$ cat config.mk
export PLATFORM = ihp-sg13g2
export DESIGN_NAME = onehot_regfile_flat
export DESIGN_NICKNAME = d
export VERILOG_FILES = /design/src/rtl/onehot_regfile_pkg.sv /design/src/rtl/onehot_regfile_if.sv /design/src/rtl/onehot_regfile_enc32.sv /design/src/rtl/onehot_regfile.sv /design/src/flat_wrapper.sv
export SDC_FILE = /design/constraint.sdc
export NUM_CORES = 2
export LEC_CHECK = 0
export BUFFER_PORTS_ARGS = -buffer_cell sg13g2_buf_4
export CAP_MARGIN = 25
export CORE_ASPECT_RATIO = 1.75
export CORE_UTILIZATION = 45
export DETAILED_ROUTE_END_ITERATION = 10
export GPL_ROUTABILITY_DRIVEN = 0
export PLACE_DENSITY = 0.6
export SETUP_SLACK_MARGIN = 0.5
export SYNTH_ARGS = -nofsm -noshare
export SYNTH_HDL_FRONTEND = slang
export SYNTH_SLANG_ARGS = --single-unit
$ cat constraint.sdc
create_clock -name clk -period 2.65 [get_ports clk]
set_clock_uncertainty 0.15 [all_clocks]
set_input_delay 0.1325 -clock clk [delete_from_list [all_inputs] [get_ports clk]]
set_output_delay 0.1325 -clock clk [all_outputs]
set_load 0.02 [all_outputs]
$ cat src/rtl/onehot_regfile_pkg.sv
// +----------------------------------------------------------------------+
// | regfile_pkg : shared sizes and write-pipe entry type for the regfile  |
// | Rev 1.0                                                               |
// +----------------------------------------------------------------------+
`default_nettype none

package regfile_pkg;

  localparam int NREGS      = 32;
  localparam int IDX_W      = 5;
  localparam int WB_LAT_MAX = 4;

  localparam logic [IDX_W-1:0] R0 = '0;

  typedef struct packed {
    logic             valid;
    logic [IDX_W-1:0] idx;
  } wb_entry_t;

endpackage

`default_nettype wire

$ cat src/rtl/onehot_regfile_if.sv
// +----------------------------------------------------------------------+
// | onehot_regfile_if : decode/ALU-side bus of the one-hot register file  |
// | Rev 1.0                                                               |
// +----------------------------------------------------------------------+
`default_nettype none

interface onehot_regfile_if #(
  parameter int WIDTH = 32
);

  logic [31:0]      Aselect;
  logic [31:0]      Bselect;
  logic [31:0]      Dselect;
  logic             wen;
  logic [WIDTH-1:0] dbus;
  logic [WIDTH-1:0] abus;
  logic [WIDTH-1:0] bbus;
  logic             sel_err;
  logic             wb_busy;

  modport master (
    output Aselect, Bselect, Dselect, wen, dbus,
    input  abus, bbus, sel_err, wb_busy
  );

  modport slave (
    input  Aselect, Bselect, Dselect, wen, dbus,
    output abus, bbus, sel_err, wb_busy
  );

endinterface

`default_nettype wire

$ cat src/rtl/onehot_regfile_enc32.sv
// +----------------------------------------------------------------------+
// | onehot_enc32 : 32-bit one-hot to 5-bit index encoder with legality    |
// | Rev 1.0                                                               |
// +----------------------------------------------------------------------+
`default_nettype none

module onehot_enc32
  import regfile_pkg::*;
(
  input  logic [NREGS-1:0] onehot_i,
  output logic [IDX_W-1:0] idx_o,
  output logic             legal_o
);

  always_comb begin
    idx_o = '0;
    for (int i = 0; i < NREGS; i++) begin
      if (onehot_i[i]) begin
        idx_o = idx_o | IDX_W'(i);
      end
    end
    // Exactly one bit set: nonzero and clearing the lowest set bit leaves zero.
    legal_o = (onehot_i != '0) && ((onehot_i & (onehot_i - NREGS'(1))) == '0);
  end

endmodule

`default_nettype wire

$ cat src/rtl/onehot_regfile.sv
// +----------------------------------------------------------------------+
// | onehot_regfile : 32-entry regfile with one-hot selects, registered    |
// | read ports, delayed write-back pipe and commit-to-read bypass. Rev 1.0|
// +----------------------------------------------------------------------+
`default_nettype none

module onehot_regfile
  import regfile_pkg::*;
#(
  parameter int WIDTH  = 32,
  parameter int WB_LAT = 1
) (
  input  logic             clk,
  input  logic             rst_n,
  onehot_regfile_if.slave  bus
);

  localparam int LAT = (WB_LAT < 1) ? 1 : ((WB_LAT > WB_LAT_MAX) ? WB_LAT_MAX : WB_LAT);

  logic [IDX_W-1:0] idx_a, idx_b, idx_d;
  logic             legal_a, legal_b, legal_d;

  onehot_enc32 u_enc_a (.onehot_i(bus.Aselect), .idx_o(idx_a), .legal_o(legal_a));
  onehot_enc32 u_enc_b (.onehot_i(bus.Bselect), .idx_o(idx_b), .legal_o(legal_b));
  onehot_enc32 u_enc_d (.onehot_i(bus.Dselect), .idx_o(idx_d), .legal_o(legal_d));

  logic [WIDTH-1:0] regs_q [NREGS];
  wb_entry_t        pipe_q [LAT];
  wb_entry_t        cap_d;
  wb_entry_t        commit;
  logic [WIDTH-1:0] abus_q, abus_d;
  logic [WIDTH-1:0] bbus_q, bbus_d;
  logic             sel_err_q, sel_err_d;
  logic             busy;

  function automatic logic [WIDTH-1:0] read_mux(
    input logic             legal,
    input logic [IDX_W-1:0] idx,
    input wb_entry_t        wb,
    input logic [WIDTH-1:0] wdata,
    input logic [WIDTH-1:0] rdata
  );
    if (!legal || idx == R0) begin
      return '0;
    end
    if (wb.valid && wb.idx == idx) begin
      return wdata;
    end
    return rdata;
  endfunction

  always_comb begin
    // r0 writes never enter the pipe, so they can neither commit nor show as busy.
    cap_d.valid = legal_d & bus.wen & (idx_d != R0);
    cap_d.idx   = idx_d;
    commit      = pipe_q[LAT-1];
    abus_d      = read_mux(legal_a, idx_a, commit, bus.dbus, regs_q[idx_a]);
    bbus_d      = read_mux(legal_b, idx_b, commit, bus.dbus, regs_q[idx_b]);
    sel_err_d   = sel_err_q | ~legal_a | ~legal_b | (~legal_d & bus.wen);
    busy        = 1'b0;
    for (int i = 0; i < LAT; i++) begin
      busy = busy | pipe_q[i].valid;
    end
  end

  always_ff @(posedge clk or negedge rst_n) begin
    if (!rst_n) begin
      for (int i = 0; i < NREGS; i++) begin
        regs_q[i] <= '0;
      end
      for (int i = 0; i < LAT; i++) begin
        pipe_q[i] <= '0;
      end
      abus_q    <= '0;
      bbus_q    <= '0;
      sel_err_q <= 1'b0;
    end else begin
      pipe_q[0] <= cap_d;
      for (int i = 1; i < LAT; i++) begin
        pipe_q[i] <= pipe_q[i-1];
      end
      if (commit.valid) begin
        regs_q[commit.idx] <= bus.dbus;
      end
      abus_q    <= abus_d;
      bbus_q    <= bbus_d;
      sel_err_q <= sel_err_d;
    end
  end

  assign bus.abus    = abus_q;
  assign bus.bbus    = bbus_q;
  assign bus.sel_err = sel_err_q;
  assign bus.wb_busy = busy;

endmodule

`default_nettype wire

$ cat src/flat_wrapper.sv
// flat-port wrapper written by rule: the top's interface ports become plain ports
module onehot_regfile_flat import regfile_pkg::*;
#(
  parameter int WIDTH  = 32,
  parameter int WB_LAT = 1
)
  (clk, rst_n, bus_Aselect, bus_Bselect, bus_Dselect, bus_wen, bus_dbus, bus_abus, bus_bbus, bus_sel_err, bus_wb_busy);
  onehot_regfile_if #(.WIDTH(WIDTH)) bus_i ();
  input  logic clk;
  input  logic rst_n;
  input wire logic [$bits(bus_i.Aselect)-1:0] bus_Aselect;
  input wire logic [$bits(bus_i.Bselect)-1:0] bus_Bselect;
  input wire logic [$bits(bus_i.Dselect)-1:0] bus_Dselect;
  input wire logic [$bits(bus_i.wen)-1:0] bus_wen;
  input wire logic [$bits(bus_i.dbus)-1:0] bus_dbus;
  output wire logic [$bits(bus_i.abus)-1:0] bus_abus;
  output wire logic [$bits(bus_i.bbus)-1:0] bus_bbus;
  output wire logic [$bits(bus_i.sel_err)-1:0] bus_sel_err;
  output wire logic [$bits(bus_i.wb_busy)-1:0] bus_wb_busy;
  assign bus_i.Aselect = bus_Aselect;
  assign bus_i.Bselect = bus_Bselect;
  assign bus_i.Dselect = bus_Dselect;
  assign bus_i.wen = bus_wen;
  assign bus_i.dbus = bus_dbus;
  assign bus_abus = bus_i.abus;
  assign bus_bbus = bus_i.bbus;
  assign bus_sel_err = bus_i.sel_err;
  assign bus_wb_busy = bus_i.wb_busy;
  onehot_regfile #(.WIDTH(WIDTH), .WB_LAT(WB_LAT)) u_core (.clk(clk), .rst_n(rst_n), .bus(bus_i));
endmodule
$ cat ihp-sg13g2_excerpts/config.mk
# From ihp-sg13g2/config.mk (excerpt)
# A value set with ?= is a default, which the design's own settings replace.
export DONT_USE_CELLS += \
sg13g2_lgcp_1 \
sg13g2_sighold \
sg13g2_slgcp_1 \
sg13g2_dfrbp_2
export IO_PLACER_V ?= Metal2
export IO_PLACER_H ?= Metal3
export CORE_MARGIN ?= 17.5
export PLACE_DENSITY ?= 0.65
export MIN_ROUTING_LAYER    ?= Metal2
export MAX_ROUTING_LAYER    ?= Metal5
$ cat ihp-sg13g2_excerpts/tech.lef
# From ihp-sg13g2/lef/sg13g2_tech.lef (excerpt)
LAYER Metal2
  TYPE ROUTING ;
  DIRECTION VERTICAL ;
  PITCH 0.48 ;
  WIDTH 0.20 ;
END Metal2
LAYER Metal3
  TYPE ROUTING ;
  DIRECTION HORIZONTAL ;
  PITCH 0.42 ;
  WIDTH 0.20 ;
END Metal3
LAYER Metal4
  TYPE ROUTING ;
  DIRECTION VERTICAL ;
  PITCH 0.48 ;
  WIDTH 0.20 ;
END Metal4
LAYER Metal5
  TYPE ROUTING ;
  DIRECTION HORIZONTAL ;
  PITCH 0.42 ;
  WIDTH 0.20 ;
END Metal5
# From ihp-sg13g2/lef/sg13g2_stdcell.lef (excerpt)
SITE CoreSite
  CLASS CORE ;
  SIZE 0.48 BY 3.78 ;
END CoreSite
$ cat ihp-sg13g2_excerpts/setRC.tcl
# From ihp-sg13g2/setRC.tcl (excerpt)
# kohm/um and pF/um, for estimates until the routed wires are extracted.
set_layer_rc -layer Metal2 -resistance 2.53519E-03 -capacitance 1.69121E-04
set_layer_rc -layer Metal3 -resistance 1.54329E-03 -capacitance 1.82832E-04
set_layer_rc -layer Metal4 -resistance 6.31424E-04 -capacitance 1.66454E-04
set_layer_rc -layer Metal5 -resistance 6.84051E-04 -capacitance 8.57431E-05
set_wire_rc -signal -resistance 2.07259E-03 -capacitance 1.73072E-04
set_wire_rc -clock -resistance 2.48603E-03 -capacitance 1.44812E-04
$ cat ihp-sg13g2_excerpts/cells.lib
/* Excerpt of the cell library that the flow read, with its values unchanged. It holds, for a
   selection of cell families, the type with the most total area after synthesis. Some cells of the
   worst setup path after synthesis are included. Delay tables are given for some arcs of that path,
   cut to the rows and columns near its slews and loads. Of an arc's conditions, only those that set
   its delay on the path are kept. The other tables are samples, cut to their first index points.
   Other cells, attributes and tables are omitted. */
/* ihp-sg13g2/lib/sg13g2_stdcell_typ_1p20V_25C.lib */
library (sg13g2_stdcell_typ_1p20V_25C) {
  delay_model : table_lookup;
  capacitive_load_unit (1,pf);
  leakage_power_unit : "1pW";
  time_unit : "1ns";
  voltage_unit : "1V";
  nom_temperature : 25;
  nom_voltage : 1.2;
  operating_conditions (sg13g2_stdcell_typ_1p20V_25C) {
    process : 1;
    temperature : 25;
    voltage : 1.2;
  }
  lu_table_template (TIMING_DELAY_7x7ds1) {
    variable_1 : input_net_transition;
    variable_2 : total_output_net_capacitance;
  }
  power_lut_template (passive_POWER_7x1ds1) {
    variable_1 : input_transition_time;
  }
  cell (sg13g2_a21o_1) {
    area : 12.7008;
    pin (X) {
      direction : "output";
      function : "((A1*A2)+B1)";
      max_capacitance : 0.3;
      timing () {
        related_pin : "B1";
        timing_sense : positive_unate;
        timing_type : combinational;
        when : "(A1 * !A2)";
        cell_fall (TIMING_DELAY_7x7ds1) {
          index_1 ("0.0186, 0.0966");
          index_2 ("0.001, 0.0234, 0.039");
          values ( \
            "0.0901402, 0.154753, 0.190701", \
            "0.12255, 0.187535, 0.223801" \
          );
        }
      }
    }
    pin (A1) {
      direction : "input";
      capacitance : 0.00271758;
    }
    pin (A2) {
      direction : "input";
      capacitance : 0.00280734;
    }
    pin (B1) {
      direction : "input";
      capacitance : 0.00263163;
    }
  }
  cell (sg13g2_buf_1) {
    area : 7.2576;
    cell_leakage_power : 110.317;
    pin (X) {
      direction : "output";
      function : "A";
      max_capacitance : 0.3;
    }
    pin (A) {
      direction : "input";
      capacitance : 0.00226339;
    }
  }
  cell (sg13g2_buf_2) {
    area : 9.072;
    pin (X) {
      direction : "output";
      function : "A";
      max_capacitance : 0.6;
      timing () {
        related_pin : "A";
        timing_sense : positive_unate;
        timing_type : combinational;
        cell_fall (TIMING_DELAY_7x7ds1) {
          index_1 ("0.0186, 0.0966");
          index_2 ("0.001, 0.0468");
          values ( \
            "0.0610477, 0.122568", \
            "0.0973287, 0.160149" \
          );
        }
      }
    }
    pin (A) {
      direction : "input";
      capacitance : 0.00261926;
    }
  }
  cell (sg13g2_dfrbpq_1) {
    area : 48.9888;
    cell_leakage_power : 510.516;
    pin (Q) {
      direction : "output";
      function : "IQ";
      max_capacitance : 0.3;
    }
    pin (CLK) {
      direction : "input";
      capacitance : 0.00276968;
      internal_power () {
        rise_power (passive_POWER_7x1ds1) {
          index_1 ("0.0186, 0.0966, 0.174");
          values ( \
            "0.0110468, 0.0106605, 0.0106869" \
          );
        }
      }
    }
    pin (D) {
      direction : "input";
      capacitance : 0.00141962;
    }
    pin (RESET_B) {
      direction : "input";
      capacitance : 0.00508666;
    }
    ff (IQ,IQN) {
      clear : "RESET_B'";
      clocked_on : "CLK";
      next_state : "D";
    }
  }
  cell (sg13g2_mux2_1) {
    area : 18.144;
    cell_leakage_power : 246.339;
    pin (X) {
      direction : "output";
      function : "(!S*A0)+(S*A1)";
      max_capacitance : 0.3;
    }
    pin (A0) {
      direction : "input";
      capacitance : 0.00278055;
    }
    pin (A1) {
      direction : "input";
      capacitance : 0.00288461;
    }
    pin (S) {
      direction : "input";
      capacitance : 0.00505031;
    }
  }
  cell (sg13g2_mux4_1) {
    area : 38.1024;
    pin (X) {
      direction : "output";
      function : "(A0*(!S0*!S1))+(A1*(S0*!S1))+(A2*(!S0*S1))+(A3*(S0*S1))";
      max_capacitance : 0.3;
      timing () {
        related_pin : "S0";
        timing_sense : negative_unate;
        timing_type : combinational;
        when : "(A2 * !A3 * S1)";
        cell_fall (TIMING_DELAY_7x7ds1) {
          index_1 ("0.0186, 0.0966, 0.174");
          index_2 ("0.001, 0.0234, 0.039");
          values ( \
            "0.194835, 0.275779, 0.316005", \
            "0.234428, 0.315231, 0.355565", \
            "0.259685, 0.3404, 0.380296" \
          );
        }
      }
    }
    pin (A0) {
      direction : "input";
      capacitance : 0.0027824;
    }
    pin (A1) {
      direction : "input";
      capacitance : 0.00275974;
    }
    pin (A2) {
      direction : "input";
      capacitance : 0.00278105;
    }
    pin (A3) {
      direction : "input";
      capacitance : 0.00284281;
    }
    pin (S0) {
      direction : "input";
      capacitance : 0.00824878;
    }
    pin (S1) {
      direction : "input";
      capacitance : 0.00501805;
    }
  }
  cell (sg13g2_nor2_1) {
    area : 7.2576;
    cell_leakage_power : 82.9235;
    pin (Y) {
      direction : "output";
      function : "!(A+B)";
      max_capacitance : 0.3;
    }
    pin (A) {
      direction : "input";
      capacitance : 0.00304068;
    }
    pin (B) {
      direction : "input";
      capacitance : 0.00291906;
    }
  }
  cell (sg13g2_nor4_2) {
    area : 21.7728;
    pin (Y) {
      direction : "output";
      function : "!(A+B+C+D)";
      max_capacitance : 0.6;
      timing () {
        related_pin : "B";
        timing_sense : negative_unate;
        timing_type : combinational;
        cell_fall (TIMING_DELAY_7x7ds1) {
          index_1 ("0.0186, 0.0966, 0.174");
          index_2 ("0.001, 0.0468, 0.078");
          values ( \
            "0.028477, 0.0832335, 0.11843", \
            "0.0602531, 0.130685, 0.167733", \
            "0.0791979, 0.167678, 0.210402" \
          );
        }
      }
    }
    pin (A) {
      direction : "input";
      capacitance : 0.00575888;
    }
    pin (B) {
      direction : "input";
      capacitance : 0.00571716;
    }
    pin (C) {
      direction : "input";
      capacitance : 0.00567206;
    }
    pin (D) {
      direction : "input";
      capacitance : 0.00553397;
    }
  }
  cell (sg13g2_o21ai_1) {
    area : 9.072;
    cell_leakage_power : 126.64;
    pin (Y) {
      direction : "output";
      function : "!((A1+A2)*B1)";
      max_capacitance : 0.3;
    }
    pin (A1) {
      direction : "input";
      capacitance : 0.00337155;
    }
    pin (A2) {
      direction : "input";
      capacitance : 0.0033406;
    }
    pin (B1) {
      direction : "input";
      capacitance : 0.00320963;
    }
  }
}
Use of the excerpt's cells after synthesis
{"lib_cell": "dfrbpq_1", "count": 1095, "total_area_um2": 53642.7}
{"lib_cell": "mux2_1", "count": 1028, "total_area_um2": 18652.0}
{"lib_cell": "mux4_1", "count": 475, "total_area_um2": 18098.6}
{"lib_cell": "buf_1", "count": 386, "total_area_um2": 2801.4}
{"lib_cell": "nor2_1", "count": 367, "total_area_um2": 2663.5}
{"lib_cell": "o21ai_1", "count": 177, "total_area_um2": 1605.7}
{"lib_cell": "buf_2", "count": 122, "total_area_um2": 1106.8}
{"lib_cell": "a21o_1", "count": 57, "total_area_um2": 723.9}
{"lib_cell": "nor4_2", "count": 20, "total_area_um2": 435.5}
{"lib_cell": "other types (26)", "count": 837, "total_area_um2": 8541.1}
{"lib_cell": "all cells", "count": 4564, "total_area_um2": 108271.4}

Cell delays on the worst setup path before layout
OpenSTA, ideal clock, no wires.
{"block": "synth_launch", "path_type": "input to register", "input_arrival_ns": 0.1325}
{"lib_cell": "buf_2", "arc": "A to X", "edges": "fall to fall", "input_transition_ns": 0.0000, "fanout": 5, "output_load_pF": 0.0136, "cell_delay_ns": 0.0692}
{"lib_cell": "or4_1", "arc": "D to X", "edges": "fall to fall", "input_transition_ns": 0.0334, "fanout": 1, "output_load_pF": 0.0036, "cell_delay_ns": 0.1555}
{"lib_cell": "buf_4", "arc": "A to X", "edges": "fall to fall", "input_transition_ns": 0.0438, "fanout": 6, "output_load_pF": 0.0169, "cell_delay_ns": 0.0856}
{"lib_cell": "or4_1", "arc": "B to X", "edges": "fall to fall", "input_transition_ns": 0.0287, "fanout": 1, "output_load_pF": 0.0022, "cell_delay_ns": 0.1896}
{"lib_cell": "buf_1", "arc": "A to X", "edges": "fall to fall", "input_transition_ns": 0.0397, "fanout": 4, "output_load_pF": 0.0120, "cell_delay_ns": 0.0888}
{"lib_cell": "nor2_1", "arc": "A to Y", "edges": "fall to rise", "input_transition_ns": 0.0468, "fanout": 1, "output_load_pF": 0.0027, "cell_delay_ns": 0.0604}
{"lib_cell": "buf_2", "arc": "A to X", "edges": "rise to rise", "input_transition_ns": 0.0488, "fanout": 3, "output_load_pF": 0.0177, "cell_delay_ns": 0.0963}
{"lib_cell": "buf_8", "arc": "A to X", "edges": "rise to rise", "input_transition_ns": 0.0484, "fanout": 10, "output_load_pF": 0.0736, "cell_delay_ns": 0.0989}
{"lib_cell": "buf_4", "arc": "A to X", "edges": "rise to rise", "input_transition_ns": 0.0505, "fanout": 10, "output_load_pF": 0.0983, "cell_delay_ns": 0.1673}
{"lib_cell": "mux4_1", "arc": "S0 to X", "edges": "rise to fall", "input_transition_ns": 0.1118, "fanout": 1, "output_load_pF": 0.0030, "cell_delay_ns": 0.2464}
{"lib_cell": "a221oi_1", "arc": "A2 to Y", "edges": "fall to rise", "input_transition_ns": 0.0388, "fanout": 1, "output_load_pF": 0.0057, "cell_delay_ns": 0.1684}
{"lib_cell": "nor4_2", "arc": "B to Y", "edges": "rise to fall", "input_transition_ns": 0.1416, "fanout": 1, "output_load_pF": 0.0026, "cell_delay_ns": 0.0740}
{"lib_cell": "a21o_1", "arc": "B1 to X", "edges": "fall to fall", "input_transition_ns": 0.0450, "fanout": 1, "output_load_pF": 0.0014, "cell_delay_ns": 0.1024}
{"block": "synth_capture", "arrival_ns": 1.7352, "required_time_ns": 2.3810, "path_slack_ns": 0.6458}

==> metrics.txt <==
largest buffer count on any clock path 4; highest clock rate 0.450 GHz; effective utilization at floorplan 0.453; Metal2 track utilization from global routing 0.364; share of post-route cells with drive strength above 1 0.137; Mapped Cells 4564; predominant post-synthesis flop cell dfrbpq_1; multiplexer fraction of the synthesized cell area 0.339; capturing element type of the critical path register; Post-layout nets 5514; Metal3 Use GR 0.199; average detailed-routed wire length per instance between 50 and 60 um; TAP cells 0; largest net degree at the start of global routing 17; number of max-fanout violations in the final report 1; die height 684 um; buffer cell driving the clock tree root buf_16; number of unique standard cell types used by synthesis 35; run status finished, violations left; data arrival time of the critical path approximately 2400 ps; least setup slack across all paths after layout 427 ps; hold violation total from the final report 0; global-route wire length before repair 423000 um; Rel. slew slack 0.774; number of global-route vias before repair 43700; layer with the highest usage Metal2; number of vias per cell just over 8; power density relative to cell area roughly 310 mW/mm2; clock sink count 1095; most frequent cells after synthesis dfrbpq_1, mux2_1, mux4_1; routing usage on Metal4 0.0174; IR Drop Worst-Case VDD approximately 6.7 mV; setup repair after global routing missed its margin yes; number of storage elements in the synthesis netlist about 1100; synthesized area ~0.11 mm2; global-route congestion overflow total 0; average instance area after synthesis between 20 and 25 um2; top cells by area, synth dfrbpq_1, mux2_1, mux4_1, buf_1, nor2_1; top cell type's share of synthesized area 0.495; final wirelength between 300000 and 400000 um; Warnings, synthesis 1; drt first pass iters 5; area share of and/or/nand/nor cells after synthesis 0.0793; max-cap violations 0; floorplan die area ~0.28 mm2; worst hold path class in2reg; width of the die 406 um; share of the synthesized netlist area taken by xor and xnor gates 0.00121; pre-CTS worst setup slack -24.0 ps; count of nets left with antenna violations after detail routing 0; CTS clk-pin slew, worst paths 30 ps; CTS tree done; start-to-end type of the worst setup path in2reg; wl on Metal2 163000 um; final clock period utilization by the worst path 0.839; violated checks max-fanout violations; number of diodes added for antenna fixing 0; maximum net fanout on the critical path 4; cell type with the highest aggregate area in the netlist dfrbpq_1; startpoint types primary input; Pins Over Slew Limit 0; share of the yosys chip area belonging to registers 0.495; number of buffers inserted during clock tree synthesis 186; row count 171; compound-cell area share of the yosys netlist 0.0346; Lkg Pwr 8120 nW; number of I/O port buffers ~200; HPWL reported at the end of detailed placement around 240000 um; number of vias after detailed routing 44400; Req. time, crit path ~2800 ps; I/O Pins a little under 200; share of the core filled with cells 0.521; clock insertion delay at the later pin of the skew report 440 ps; time the final worst path needs with I/O delays and setup 2220 ps; Metal3 Routed Length 124000 um; placeable core area 0.239 mm2; total Metal4 wirelength after detailed routing roughly 22000 um; remaining design rule violation count 0; layout overhead on the synthesized area 15.0%; post-synth net total 4695; number of H-tree levels 5; main combinational cell family by area after synthesis multiplexers; overall track demand over capacity in global routing 0.141; 1st-iter DRT viols 3775; most frequent cell after synthesis dfrbpq_1; antenna violations before repair 12; final number of setup-violating endpoints 0; slew at the pin with the worst max-slew slack 567 ps
## per-stage QoR
step                setup TNS [ps]  area, um2  total power [mW]  instances  hold WS [ps]
CTS                              0     124000              39.0       5365          2.51
finish                           0     125000              39.1       5391           139
floorplan                        0     108000              22.6       4564          69.9
global placement             -90.7     114000              23.0       5108           132
global route                     0     125000              39.7       5391        0.0345
detailed placement           -24.0     114000              23.0       5108           139
## power by group
group	switching, mW	internal, mW	total [mW]
logic	0.535	0.245	0.781
clock network	5.45	10.7	16.2
registers	0.00000383	22.2	22.2
total	5.98	33.1	39.1
## state kept, by name, indices dropped and copies added (netlist names)
| register | count |
|---|---|
| u_core.bus.abus | 32 |
| u_core.bus.bbus | 32 |
| u_core.bus.sel_err | 1 |
| u_core.bus.wb_busy | 1 |
| u_core.commit | 5 |
| u_core.regs_q | 1024 |
## cell type report
class / count / area, um2
fillers: 12300 / 115000
inverters: 44 / 240
clock buffers: 195 / 8850
flip-flops and latches: 1095 / 53600
repair buffers: 1214 / 12500
multi-input cells: 2842 / 49300
clock inverters: 1 / 5.44
## layout by cell type, fill, tap and decap left out, drive strengths merged
cell type,n
buf,1335
dfrbpq,1095
mux2,1028
mux4,475
nor2,368
nand2,201
o21ai,177
nor4,127
nand3,79
nor3,77
dlygate4sd3,74
a21o,57
a221oi,49
inv,45
a21oi,41
a22oi,30
nand4,22
or4,19
or2,19
nor2b,15
and4,14
nand2b,11
and2,9
xnor2,8
or3,7
and3,4
nand3b,4
xor2,1
## routing by layer
metal   part of all wire  vias to the layer above
Metal1                 -                    20000
Metal2              0.53                    22500
Metal3              0.40                     1892
Metal4             0.073                       23
Metal5           0.00079                        -
## logic make-up after synthesis
logic type,after synthesis
XOR/XNOR,9
AO/OA/AOI/OAI,354
multiplexers,1503
AND/OR/NAND/NOR,976
flip-flops,1095
buffers and inverters,627
## timing repair
action	in CTS	in global routing
hold endpoints to repair	727	23
setup endpoints to repair	9	318
setup buffers	0	13
pin swaps	0	8
hold buffers	61	13
gates resized for setup	3	35
## final timing paths
path                                                   to  cells after the start  slack, ps                      startpoint
max                          u_core.bus.wb_busy$_DFF_PN0_                     11        430                 bus_Dselect[16]
min                         u_core.regs_q[53]$_DFFE_PN0P_                      3        140                    bus_dbus[21]
max reg2reg                u_core.regs_q[444]$_DFFE_PN0P_                      6        610      u_core.commit[4]$_DFF_PN0_
min reg2reg                u_core.regs_q[905]$_DFFE_PN0P_                      2        150  u_core.regs_q[905]$_DFFE_PN0P_
max in group asynchronous   u_core.bus.abus[12]$_DFF_PN0_                      6       1050                           rst_n
min in group asynchronous  u_core.regs_q[545]$_DFFE_PN0P_                      3        360                           rst_n
## critical path: stages
cell	delay, ps
dlygate4sd3_1	370
buf_4	90
nor4_1	120
dlygate4sd3_1	420
nand3_1	80
buf_4	110
or4_1	170
o21ai_1	80
dlygate4sd3_1	400
nor2_1	40
dlygate4sd3_1	380
Note: power is estimated with default switching activity, not from simulation.
